`src/rtl/frame_deserializer.sv`:
```
// Bit-serial frame deserializer: hunts for a bit-aligned sync word, then assembles
// a fixed number of payload bytes MSB first and hands them out over a valid/ready port.
module frame_deserializer #(
    parameter logic [7:0] SYNC_WORD     = 8'hA5,
    parameter int         PAYLOAD_BYTES = 4
) (
    input  logic       clock,
    input  logic       reset,
    input  logic       serial_in,
    input  logic       serial_valid,
    output logic [7:0] data_out,
    output logic       data_valid,
    input  logic       data_ready,
    output logic       status,
    output logic       overrun,
    output logic [7:0] frame_count
);

    typedef enum logic {HUNT, PAYLOAD} state_t;

    localparam logic [7:0] LAST_BYTE = 8'(PAYLOAD_BYTES - 1);

    state_t     state, state_next;
    logic [7:0] window, window_next;
    logic [2:0] bit_cnt, bit_cnt_next;
    logic [7:0] byte_cnt, byte_cnt_next;
    logic [6:0] shift, shift_next;
    logic [7:0] data_out_next;
    logic       data_valid_next;
    logic       overrun_next;
    logic [7:0] frame_count_next;
    logic [7:0] window_shifted;
    logic [7:0] byte_assembled;
    logic       handshake;

    assign status = (state == PAYLOAD);

    always_comb begin
        state_next       = state;
        window_next      = window;
        bit_cnt_next     = bit_cnt;
        byte_cnt_next    = byte_cnt;
        shift_next       = shift;
        data_out_next    = data_out;
        data_valid_next  = data_valid;
        overrun_next     = overrun;
        frame_count_next = frame_count;
        handshake        = data_valid && data_ready;
        window_shifted   = {window[6:0], serial_in};
        byte_assembled   = {shift, serial_in};

        if (handshake) begin
            data_valid_next = 1'b0;
        end

        case (state)
            HUNT: begin
                if (serial_valid) begin
                    window_next = window_shifted;
                    if (window_shifted == SYNC_WORD) begin
                        state_next    = PAYLOAD;
                        bit_cnt_next  = 3'd0;
                        byte_cnt_next = 8'd0;
                    end
                end
            end
            PAYLOAD: begin
                if (serial_valid) begin
                    shift_next   = byte_assembled[6:0];
                    bit_cnt_next = bit_cnt + 3'd1;
                    if (bit_cnt == 3'd7) begin
                        // A byte finishing while the previous one is still held is dropped,
                        // but it still counts toward the frame length.
                        if (!data_valid || handshake) begin
                            data_out_next   = byte_assembled;
                            data_valid_next = 1'b1;
                        end else begin
                            overrun_next = 1'b1;
                        end
                        if (byte_cnt == LAST_BYTE) begin
                            state_next       = HUNT;
                            window_next      = 8'd0;
                            byte_cnt_next    = 8'd0;
                            frame_count_next = frame_count + 8'd1;
                        end else begin
                            byte_cnt_next = byte_cnt + 8'd1;
                        end
                    end
                end
            end
            default: state_next = HUNT;
        endcase
    end

    always_ff @(posedge clock) begin
        if (reset) begin
            state       <= HUNT;
            window      <= 8'd0;
            bit_cnt     <= 3'd0;
            byte_cnt    <= 8'd0;
            shift       <= 7'd0;
            data_out    <= 8'd0;
            data_valid  <= 1'b0;
            overrun     <= 1'b0;
            frame_count <= 8'd0;
        end else begin
            state       <= state_next;
            window      <= window_next;
            bit_cnt     <= bit_cnt_next;
            byte_cnt    <= byte_cnt_next;
            shift       <= shift_next;
            data_out    <= data_out_next;
            data_valid  <= data_valid_next;
            overrun     <= overrun_next;
            frame_count <= frame_count_next;
        end
    end

endmodule

```
`config.mk`:
```
export PLATFORM = asap7
export DESIGN_NAME = frame_deserializer
export DESIGN_NICKNAME = d
export VERILOG_FILES = /design/src/rtl/frame_deserializer.sv
export SDC_FILE = /design/constraint.sdc
export NUM_CORES = 1
export LEC_CHECK = 0
export BUFFER_PORTS_ARGS = -buffer_cell BUFx2_ASAP7_75t_R
export CORE_ASPECT_RATIO = 0.5
export CORE_MARGIN = 2.5
export CORE_UTILIZATION = 30
export CORNER = TC
export CTS_BUF_LIST = BUFx16f_ASAP7_75t_R
export CTS_CLUSTER_DIAMETER = 50
export CTS_CLUSTER_SIZE = 25
export DETAILED_ROUTE_END_ITERATION = 12
export PLACE_DENSITY = 0.6
export SYNTH_ARGS = -nofsm -noshare
export SYNTH_HDL_FRONTEND = slang
export SYNTH_SLANG_ARGS = --single-unit
```
`constraint.sdc`:
```
# times in ps, capacitances in fF
create_clock -name clock -period 260 [get_ports clock]
set_input_delay 26 -clock clock [delete_from_list [all_inputs] [get_ports clock]]
set_output_delay 26 -clock clock [all_outputs]
set_load 2 [all_outputs]
```
==> results.md, run 1 <==
* Outcome: completed
* Port buffer count at 23
* DRC at 0
* Layout overhead on the synthesized area at 22.9%
* Number of storage elements in the synthesis netlist at 44
* Clock sink count at 44
* Most common cell after layout, fill and taps aside: DFFHQNx1_ASAP7_75t_R
* Fraction of final layout cells with drive strength greater than 1 at roughly two fifths
* Clock-pin slew on the worst setup and hold paths at around 11 ps
* Residual overflow from global routing at 0
* Final std cells w/o fill at 335
* Die Span Y at between 10 and 15 µm
* Maximum number of pins on one net before global-route repair at 39
* Buffer depth of the longest clock path at 2
* Post-route minimum period at 251 ps
* Initial cell density of the core at around a third
* TritonCTS clock tree: done
* Path category of the worst min-delay check: in2reg
* Fraction of the cycle the final worst path needs at 96.4%
* Clock latency on the worst-skew pair at just over 40 ps
* Share of async-settable or async-resettable flops after synthesis at 0%
* Setup Viol. Count Final at 0
* Fmax at 3990 MHz
* Antenna Cells at 0
* Core region area at between 90 and 100 µm²
* Setup crit end kind: flop
* DRC violation total after the first TritonRoute iteration at 34
* Library cell used as clock root buffer: BUFx16f_ASAP7_75t_R
* Critical path cell sequence: INVx4 > BUFx4f > NAND3x2 > OR5x1 > BUFx3 > OAI21x1 > AOI21x1
* Number of cells produced by synthesis at about 230
* Top library cells by usage in the layout, fill and taps aside: DFFHQNx1_ASAP7_75t_R, INVx1_ASAP7_75t_R, BUFx3_ASAP7_75t_R
* Number of buffers created by CTS at 5
* Total chip power at approximately 0.43 mW
* Sw Ratio at 19.8%
* Worst setup slack for register-to-register paths at 9 ps
* Die W at a little under 20 µm
* Clk_skew at about 2.7 ps
* # rows at 25
* Half-perimeter wire length after placement at between 400 and 500 µm
* IR Drop Worst-Case VDD at 6.15 mV
* Total wire length after detailed routing at ~570 µm
* Number of global-route vias before repair at approximately 2000
* Final ANT Viol Nets at 0
* Clock network power share at 49.5%
* Leading post-synthesis cells by cell area: DFFHQNx1_ASAP7_75t_R, OA211x2_ASAP7_75t_R, NAND2x1_ASAP7_75t_R
* Count of nets after finishing at 290
* Share of the yosys chip area belonging to registers at between 40% and 50%
* Final hold slack at between 20 and 25 ps
* Slew at the pin with the worst max-slew slack at 92.0 ps
* Drt wl/cell at around 1.7 µm
* Kind of start point of the critical path: flop
* Post-CTS Hold Fix Bufs at 0
* Syn Std Cell Area at around 30 µm²
* Final Max Tran Viols at 0
* Net switching component of the power at around 0.084 mW
* Average footprint of a synthesized cell at between 0.1 and 0.15 µm²
* P_leak at around 40 nW
* Final estimated routing congestion in global placement at between 0.5 and 0.6
* Number of warnings reported in the yosys synthesis log at 1
* Share of the synthesized area in the top cell type at 42.2%
* Overall fraction of global-route tracks in use at between 2 and 3%
* Cell type contributing the most total cell area after synthesis: DFFHQNx1_ASAP7_75t_R
* Synthesized net count at approximately 240
* Category of the critical setup timing path: reg2reg
* Slowest stage delay, CP at 67 ps
* Arr. time, crit path at 283 ps
* # fillers at about 450
* Internal power at ~0.34 mW
* Number of placed instances, taps included at 323
* Number of hold violations in the final report at 0
* Sum of negative setup slack at 0 ps
* Global-route wire length before repair at 897 µm
* Detailed-router iteration count before antenna repair at 3
* Cell at the slowest stage of the critical path: DFFHQNx1_ASAP7_75t_R
* H-tree levels at 2
* Number of top-level pins at 24
* Flip-flop cell with the highest count after synthesis: DFFHQNx1_ASAP7_75t_R
* Overall die area at between 200 and 250 µm²
* Data required time at the worst endpoint at just under 300 ps
* Maximum capacitance violations at 0
* Maximum fanout encountered on the critical timing path at 7
* Fraction of power consumed by sequential logic at 47.8%
* Total power density per cell area at around 11000 nW/µm²
* Worst max-slew margin expressed relative to the limit at 71.3%
* Count of different cell masters after synthesis at 31
* Via count at around 2100
* Vias per cell at 6.26
* Combinational group share of total power at between 2 and 3%
-- routing by layer --
metal / wire length (µm) / vias to the layer above / track usage (%)
M3: 294 / 68 / 6.03
M2: 236 / 1115 / 6.06
M6: 0 / 0 / 0
M1: - / 893 / -
M5: 20 / 0 / 1.02
M7: 0 / - / 0
M4: 23 / 22 / 0.723
-- final cells by class --
type / count / area (µm²) / share of cell area (%)
clock buffers: 5 / 1.60 / 4.29
flip-flops and latches: 44 / 12.8 / 34.3
repair buffers: 55 / 4.56 / 12.2
multi-input cells: 139 / 15.0 / 40.1
well taps: 50 / 1.46 / 3.90
clock inverters: 2 / 0.117 / 0.312
inverters: 40 / 1.79 / 4.80
-- what timing repair did --
| action | 4_1_cts | 5_1_grt |
|---|---|---|
| setup buffers | 0 | 4 |
| endpoints found under the setup margin | 0 | 14 |
| endpoints found under the hold margin | 0 | 0 |
| gates resized for setup | 0 | 2 |
-- power by group through the flow --
stage	Combinational [mW]	Sequential (mW)	Clock, mW
after floorplan	0.00847	0.209	0
after global placement	0.0111	0.208	0
after detailed placement	0.0112	0.208	0
after CTS	0.0112	0.204	0.213
after global routing	0.0119	0.203	0.220
final	0.0113	0.204	0.211
-- stage by stage --
stage,setup WS (ps),utilization (%),instance area (µm²)
detailed placement,-2.30,36.7,35.0
global route,-0.0601,39.1,37.4
floorplan,-5.80,-,30.5
global placement,0.758,36.7,35.0
finish,9.29,39.1,37.4
CTS,0.621,38.5,36.7
-- kinds of logic after synthesis --
| kind of cell | Yosys count | synth area share (%) |
|---|---|---|
| AND/OR/NAND/NOR | 88 | 27.7 |
| buffers and inverters | 51 | 9.45 |
| AO/OA/AOI/OAI | 48 | 19.6 |
| flip-flops | 44 | 42.2 |
| XOR/XNOR | 2 | 1.06 |
-- Yosys cell counts, drive strengths merged, types with 3 or more instances --
cell type and number:
NOR2 9, OAI21 4, OR2 3, NAND2 21
DFFHQN 44, OAI22 8, AND3 9, OA211 19
AND2 14, OR4 6, AO21 5, BUF 11
NAND3 3, OA21 4, INV 40, OR3 13
AND4 4, NOR3 3
-- path summary, 6_finish.rpt --
path	from	end	cells after the start
worst max-delay path	status$_SDFF_PP0_	frame_count[6]$_SDFFE_PP0P_	7
worst min-delay path	reset	bit_cnt[1]$_SDFFE_PP0P_	2
worst max register to register	status$_SDFF_PP0_	frame_count[6]$_SDFFE_PP0P_	7
worst min register to register	overrun$_SDFFE_PP0P_	overrun$_SDFFE_PP0P_	2
-- worst max-delay path: cells and delay by family (launching register included) --
kind	cells	cell delay, ps
buffers and inverters	3	70
flip-flops	1	67
AND/OR/NAND/NOR	2	77
AO/OA/AOI/OAI	2	26
-- registers in the layout (all words and copies together) (netlist names) --
register,flops
data_out,8
byte_cnt,8
frame_count,8
bit_cnt,3
shift,7
overrun,1
data_valid,1
status,1
window,7
No activity file was read; power rests on OpenSTA's default activity.
==> inputs of run 2 (changes only) <==
--- a/config.mk
+++ b/config.mk
@@ -14,7 +14,7 @@
 export CTS_CLUSTER_DIAMETER = 50
 export CTS_CLUSTER_SIZE = 25
 export DETAILED_ROUTE_END_ITERATION = 12
-export PLACE_DENSITY = 0.6
+export PLACE_DENSITY = 0.54
 export SYNTH_ARGS = -nofsm -noshare
 export SYNTH_HDL_FRONTEND = slang
 export SYNTH_SLANG_ARGS = --single-unit
==> results.md, run 2 (synthesized netlist as in run 1, its figures left out) <==
* Outcome: completed
* Final ANT Viol Nets at 0 (unchanged)
* Crit Reg-Reg Startpoint: bit_cnt[2]$_SDFFE_PP0P_
* Fraction of final layout cells with drive strength greater than 1 at 37.5% (-1.1 points)
* RSZ-0062 raised after global routing: no
* Clock sink count at 44 (unchanged)
* Detailed-router iteration count before antenna repair at 4 (+1)
* Cell at the slowest stage of the critical path: DFFHQNx1_ASAP7_75t_R
* Residual overflow from global routing at 0 (unchanged)
* Number of global-route vias before repair at 1924 (-3.2%)
* Port buffer count at 23 (unchanged)
* Die W at 19.2 µm (unchanged)
* Largest regs: byte_cnt (8), data_out (8), frame_count (8)
* Vias per cell at 6.29 (+0.40%)
* Setup crit end kind: flop
* Number of buffers created by CTS at 5 (unchanged)
* Post-CTS Hold Fix Bufs at 0 (unchanged)
* Top library cells by usage in the layout, fill and taps aside: DFFHQNx1_ASAP7_75t_R, INVx1_ASAP7_75t_R, BUFx3_ASAP7_75t_R
* Net switching component of the power at 0.0957 mW (+14%)
* Initial cell density of the core at 31.8% (unchanged)
* # fillers at 463 (+3.6%)
* Final Max Tran Viols at 0 (unchanged)
* Path category of the worst min-delay check: in2reg
* Buffer depth of the longest clock path at 2 (unchanged)
* Final hold slack at 21.6 ps (-0.363 ps)
* Fmax at 3980 MHz (-0.23%)
* # rows at 25 (unchanged)
* Most common cell after layout, fill and taps aside: DFFHQNx1_ASAP7_75t_R
* Clk_skew at 2.63 ps (-0.0224 ps)
* Combinational group share of total power at 2.4% (-0.2 points)
* IR Drop Worst-Case VDD at 6.72 mV (+9.2%)
* Number of hold violations in the final report at 0 (unchanged)
* R2r endpoint: byte_cnt[5]$_SDFFE_PP0P_
* Final std cells w/o fill at 330 (-1.5%)
* P_leak at 39.5 nW (-1.3%)
* Overall fraction of global-route tracks in use at 2.99% (+0.11 points)
* Library cell used as clock root buffer: BUFx16f_ASAP7_75t_R
* Clock-pin slew on the worst setup and hold paths at 12 ps (about the same)
* Worst setup slack for register-to-register paths at 9 ps (about the same)
* Via count at 2075 (-1.1%)
* Number of placed instances, taps included at 318 (-1.5%)
* Worst max-slew margin expressed relative to the limit at 69.8% (-1.5 points)
* Fraction of power consumed by sequential logic at 43.6% (-4.2 points)
* Layout overhead on the synthesized area at 22.5%
* Maximum capacitance violations at 0 (unchanged)
* Core region area at 95.5 µm² (unchanged)
* Total power density per cell area at 12500 nW/µm² (+9.7%)
* Number of top-level pins at 24 (unchanged)
* Count of nets after finishing at 284 (-2.1%)
* Kind of start point of the critical path: flop
* Worst Setup Slack post-DPL at -3.56 ps (-1.26 ps)
* Slew at the pin with the worst max-slew slack at 96.7 ps (+4.74 ps)
* H-tree levels at 2 (unchanged)
* Final design utilization at 39.0% (-0.12 points)
* Internal power at 0.370 mW (+8.4%)
* Maximum fanout encountered on the critical timing path at 8 (+1)
* Antenna Cells at 0 (unchanged)
* DRC at 0 (unchanged)
* Fraction of the cycle the final worst path needs at 96.6% (+0.22 points)
* Final setup margin at 8.72 ps (-0.573 ps)
* Drt wl/cell at 1.72 µm (+0.63%)
* Global-route wire length before repair at 930 µm (+3.7%)
* Die Span Y at 12.1 µm (unchanged)
* Post-route minimum period at 251 ps (+0.573 ps)
* Data required time at the worst endpoint at 288 ps (-4 ps)
* R2r worst-path depth at 6 (-1)
* Critical path cell sequence: NOR3x1 > OR2x2 > OA211x2 > BUFx4f > NOR2x1 > OA31x2
* Final estimated routing congestion in global placement at 0.523 (+0.85%)
* Clock latency on the worst-skew pair at 41 ps (about the same)
* Clock network power share at 53.9% (+4.4 points)
* Sw Ratio at 20.5% (+0.75 points)
* DRC violation total after the first TritonRoute iteration at 50 (+47%)
* Half-perimeter wire length after placement at 422 µm (+1.7%)
* Arr. time, crit path at 279 ps (-4 ps)
* Overall die area at 233 µm² (unchanged)
* Timing startpoint of the critical path: bit_cnt[2]$_SDFFE_PP0P_
* Category of the critical setup timing path: reg2reg
* TritonCTS clock tree: done
* Maximum number of pins on one net before global-route repair at 39 (unchanged)
* Worst setup path endpoint: byte_cnt[5]$_SDFFE_PP0P_
* Total wire length after detailed routing at 569 µm (-0.87%)
* Setup Viol. Count Final at 0 (unchanged)
* Slowest stage delay, CP at 58 ps (-9 ps)
[run 2: worst min path at each step]
stage | from | endpoint | slack (ps) | cells after the start
after global placement | bit_cnt[2]$_SDFFE_PP0P_ | bit_cnt[2]$_SDFFE_PP0P_ | 62 | 1
after detailed placement | bit_cnt[2]$_SDFFE_PP0P_ | bit_cnt[2]$_SDFFE_PP0P_ | 64 | 1
after floorplan | serial_in | shift[0]$_SDFFE_PP0P_ | 45 | 1
after global routing | reset | bit_cnt[1]$_SDFFE_PP0P_ | 22 | 2
final | reset | bit_cnt[1]$_SDFFE_PP0P_ | 22 | 2
after CTS | reset | bit_cnt[1]$_SDFFE_PP0P_ | 20 | 2
[run 2: through the flow]
step,setup TNS [ps],instance area (µm²),power (mW)
6_report,0,37.3,0.466
5_1_grt,0,37.3,0.475
4_1_cts,0,36.8,0.467
3_5_place_dp,-5.08,34.5,0.220
3_3_place_gp,0,34.5,0.220
2_1_floorplan,-6.70,30.5,0.217
[run 2: power by group through the flow]
stage,Combinational [mW],Sequential [mW],Clock (mW)
finish,0.0114,0.203,0.251
global route,0.0120,0.203,0.260
CTS,0.0113,0.203,0.252
detailed placement,0.0113,0.208,0
global placement,0.0112,0.208,0
floorplan,0.00847,0.209,0
[run 2: per-layer routing]
metal  routed length [µm]  global-route usage [%]
M7                      0                       0
M6                      0                       0
M5                     19                   0.967
M4                     28                   0.874
M3                    273                    5.79
M2                    248                    6.80
[run 2: cell type report]
class	instances	area, µm²	area share, %
inverters	40	1.79	4.81
well taps	50	1.46	3.91
repair buffers	50	4.13	11.1
multi-input cells	138	14.9	40.1
flip-flops and latches	44	12.8	34.4
clock buffers	6	1.92	5.17
clock inverters	2	0.190	0.509
[run 2: timing repair]
| item | CTS | global route |
|---|---|---|
| hold endpoints to repair | 0 | 0 |
| setup endpoints to repair | 2 | 5 |
| setup buffers | 1 | 3 |
| resized for setup | 0 | 2 |
| pin swaps | 1 | 1 |
[run 2: critical path, delay by kind of cell, from the launching register on]
family | cells | cell delay [ps]
buffers and inverters | 1 | 31
AND/OR/NAND/NOR | 3 | 71
AO/OA/AOI/OAI | 2 | 77
flip-flops | 1 | 58
==> inputs of run 3 (changes only) <==
--- a/config.mk
+++ b/config.mk
@@ -14,7 +14,9 @@
 export CTS_CLUSTER_DIAMETER = 50
 export CTS_CLUSTER_SIZE = 25
 export DETAILED_ROUTE_END_ITERATION = 12
+export GPL_ROUTABILITY_DRIVEN = 0
 export PLACE_DENSITY = 0.54
+export SLEW_MARGIN = 40
 export SYNTH_ARGS = -nofsm -noshare
 export SYNTH_HDL_FRONTEND = slang
 export SYNTH_SLANG_ARGS = --single-unit
==> constraint.sdc (replaced) <==
# times in ps, capacitances in fF
create_clock -name clock -period 200 [get_ports clock]
set_input_delay 20 -clock clock [delete_from_list [all_inputs] [get_ports clock]]
set_output_delay 20 -clock clock [all_outputs]
set_load 2 [all_outputs]
==> results.md, run 3 (synthesized netlist as in run 1, its figures left out) <==
* Antenna Cells at 0 (unchanged)
* Clock-pin slew on the worst setup and hold paths at 13 ps (about the same)
* Cell at the slowest stage of the critical path: DFFHQNx1_ASAP7_75t_R
* Most common cell after layout, fill and taps aside: DFFHQNx1_ASAP7_75t_R
* DRC at 0 (unchanged)
* Area of the multi-input gates at 15.4 µm² (+3.1%)
* Clock sink count at 44 (unchanged)
* Initial cell density of the core at 31.8% (unchanged)
* Fmax at 4090 MHz (+2.8%)
* Final setup margin at -44.4 ps (-53.1 ps)
* Kind of start point of the critical path: flop
* Library cell used as clock root buffer: BUFx16f_ASAP7_75t_R
* R2r worst-path depth at 7 (+1)
* Top library cells by usage in the layout, fill and taps aside: DFFHQNx1_ASAP7_75t_R, INVx1_ASAP7_75t_R, BUFx3_ASAP7_75t_R
* # fillers at 453 (-2.2%)
* Core region area at 95.5 µm² (unchanged)
* Via count at 2246 (+8.2%)
* Overall fraction of global-route tracks in use at 3.20% (+0.22 points)
* Net switching component of the power at 0.127 mW (+32%)
* Arr. time, crit path at 273 ps (-6 ps)
* Maximum number of pins on one net before global-route repair at 39 (unchanged)
* Worst setup path endpoint: frame_count[2]$_SDFFE_PP0P_
* IR Drop Worst-Case VDD at 6.84 mV (+1.8%)
* Half-perimeter wire length after placement at 441 µm (+4.5%)
* H-tree levels at 2 (unchanged)
* Post-route minimum period at 244 ps (-6.85 ps)
* Slew at the pin with the worst max-slew slack at 92.3 ps (-4.37 ps)
* Number of top-level pins at 24 (unchanged)
* Fraction of power consumed by sequential logic at 45.8% (+2.2 points)
* Worst setup slack for register-to-register paths at -44 ps (-53 ps)
* Data required time at the worst endpoint at 229 ps (-59 ps)
* Total wire length after detailed routing at 618 µm (+8.6%)
* Timing startpoint of the critical path: bit_cnt[1]$_SDFFE_PP0P_
* Maximum fanout encountered on the critical timing path at 6 (-2)
* Residual overflow from global routing at 0 (unchanged)
* Total power density per cell area at 14300 nW/µm² (+15%)
* Maximum capacitance violations at 0 (unchanged)
* Number of placed instances, taps included at 331 (+4.1%)
* Final hold slack at 12.8 ps (-8.80 ps)
* Detailed-router iteration count before antenna repair at 4 (unchanged)
* Vias per cell at 6.33 (+0.62%)
* Layout overhead on the synthesized area at 32.4%
* Register area at 12.8 µm² (unchanged)
* Cell type group with the largest total delay on the critical path: simple AND/OR/NAND/NOR gates
* Sum of negative setup slack at -1100 ps (-1100 ps)
* Internal power at 0.450 mW (+22%)
* Clock latency on the worst-skew pair at 41 ps (about the same)
* Sw Ratio at 22.0% (+1.4 points)
* Fraction of the cycle the final worst path needs at 122% (+26 points)
* Final Max Tran Viols at 0 (unchanged)
* Worst max-slew margin expressed relative to the limit at 71.1% (+1.4 points)
* Number of buffers created by CTS at 5 (unchanged)
* Final ANT Viol Nets at 0 (unchanged)
* Number of global-route vias before repair at 2101 (+9.2%)
* Category of the critical setup timing path: reg2reg
* Largest regs: byte_cnt (8), data_out (8), frame_count (8)
* Buffer depth of the longest clock path at 2 (unchanged)
* Slowest stage delay, CP at 59 ps (about the same)
* Final design utilization at 42.1% (+3.1 points)
* Global-route wire length before repair at 992 µm (+6.7%)
* Path category of the worst min-delay check: in2reg
* Setup Viol. Count Final at 36 (+36)
* Failing checks: setup timing
* Port buffer count at 23 (unchanged)
* Drt wl/cell at 1.74 µm (+0.96%)
* Final std cells w/o fill at 355 (+7.6%)
* Clk_skew at 2.74 ps (+0.112 ps)
* Crit Reg-Reg Startpoint: bit_cnt[1]$_SDFFE_PP0P_
* Worst Setup Slack post-DPL at -54.1 ps (-50.5 ps)
* Outcome: complete, but fails checks
* P_leak at 46.7 nW (+18%)
* Number of hold violations in the final report at 0 (unchanged)
* Clock network power share at 51.4% (-2.5 points)
* Setup crit end kind: flop
* RSZ-0062 raised after global routing: yes
* TritonCTS clock tree: done
* Worst path buffer plus inverter count at 2 (+1)
* R2r endpoint: frame_count[2]$_SDFFE_PP0P_
* Fraction of final layout cells with drive strength greater than 1 at 44.3% (+6.8 points)
* Critical path cell sequence: NOR3x1 > BUFx6f > NAND3x2 > BUFx3 > OR4x1 > XNOR2x2 > AND2x2
* Die Span Y at 12.1 µm (unchanged)
* Combinational group share of total power at 2.8% (+0.4 points)
* Die W at 19.2 µm (unchanged)
* Count of nets after finishing at 309 (+8.8%)
* Depth of the critical timing path with buffers and inverters included at 7 (+1)
* DRC violation total after the first TritonRoute iteration at 50 (unchanged)
* # rows at 25 (unchanged)
* Overall die area at 233 µm² (unchanged)
## run 3: changes by cell type in the layout (fill, tap and decap cells not counted), sizes merged
cell and delta:
BUF +23, INV +1, NAND2 +1
## run 3: what timing repair did
| action | CTS | global route |
|---|---|---|
| pin swaps | 31 | 16 |
| setup buffers | 10 | 5 |
| endpoints found under the setup margin | 39 | 40 |
| hold buffers | 0 | 0 |
| gates resized for setup | 12 | 8 |
| cloned | 2 | 0 |
## run 3: power by group through the flow
stage               clock, mW  sequential [mW]  combinational (mW)
CTS                     0.298            0.264              0.0160
global placement            0            0.271              0.0154
finish                  0.297            0.264              0.0161
floorplan                   0            0.271              0.0117
detailed placement          0            0.271              0.0156
global route            0.306            0.264              0.0170
## run 3: layout make-up
cell class	count	share of cell area, %
Tap cell	50	3.62
Sequential cell	44	31.9
Clock inverter	3	0.688
Multi-Input combinational cell	139	38.3
Inverter	40	4.46
Timing Repair Buffer	74	17.1
Clock buffer	5	3.99
## run 3: metal layers
| metal | part of all wire, % | track usage [%] | vias up | routed length (µm) |
|---|---|---|---|---|
| M2 | 43 | 7.38 | 1223 | 263 |
| M4 | 4.7 | 0.790 | 21 | 29 |
| M5 | 2.3 | 0.881 | 0 | 14 |
| M7 | 0 | 0 | - | 0 |
| M3 | 50 | 6.35 | 71 | 311 |
| M1 | - | - | 931 | - |
| M6 | 0 | 0 | 0 | 0 |
## run 3: worst min-delay path by stage
stage               startpoint  depth (start not counted)                      end
global placement         reset                          2  bit_cnt[1]$_SDFFE_PP0P_
CTS                      reset                          2  bit_cnt[1]$_SDFFE_PP0P_
floorplan            serial_in                          1    shift[0]$_SDFFE_PP0P_
global route             reset                          2  bit_cnt[1]$_SDFFE_PP0P_
finish                   reset                          2  bit_cnt[1]$_SDFFE_PP0P_
detailed placement       reset                          2  bit_cnt[1]$_SDFFE_PP0P_
## run 3: worst register-to-register path, stage delays in order (launching register included)
cell,delay [ps]
DFFHQNx1_ASAP7_75t_R,59
NOR3x1_ASAP7_75t_R,22
BUFx6f_ASAP7_75t_R,23
NAND3x2_ASAP7_75t_R,14
BUFx3_ASAP7_75t_R,23
OR4x1_ASAP7_75t_R,41
XNOR2x2_ASAP7_75t_R,31
AND2x2_ASAP7_75t_R,19
## run 3: per-stage QoR
stage | total power [mW] | cell area, µm²
floorplan | 0.283 | 30.5
global placement | 0.286 | 35.8
detailed placement | 0.287 | 35.8
CTS | 0.578 | 39.4
global route | 0.587 | 40.2
finish | 0.577 | 40.2
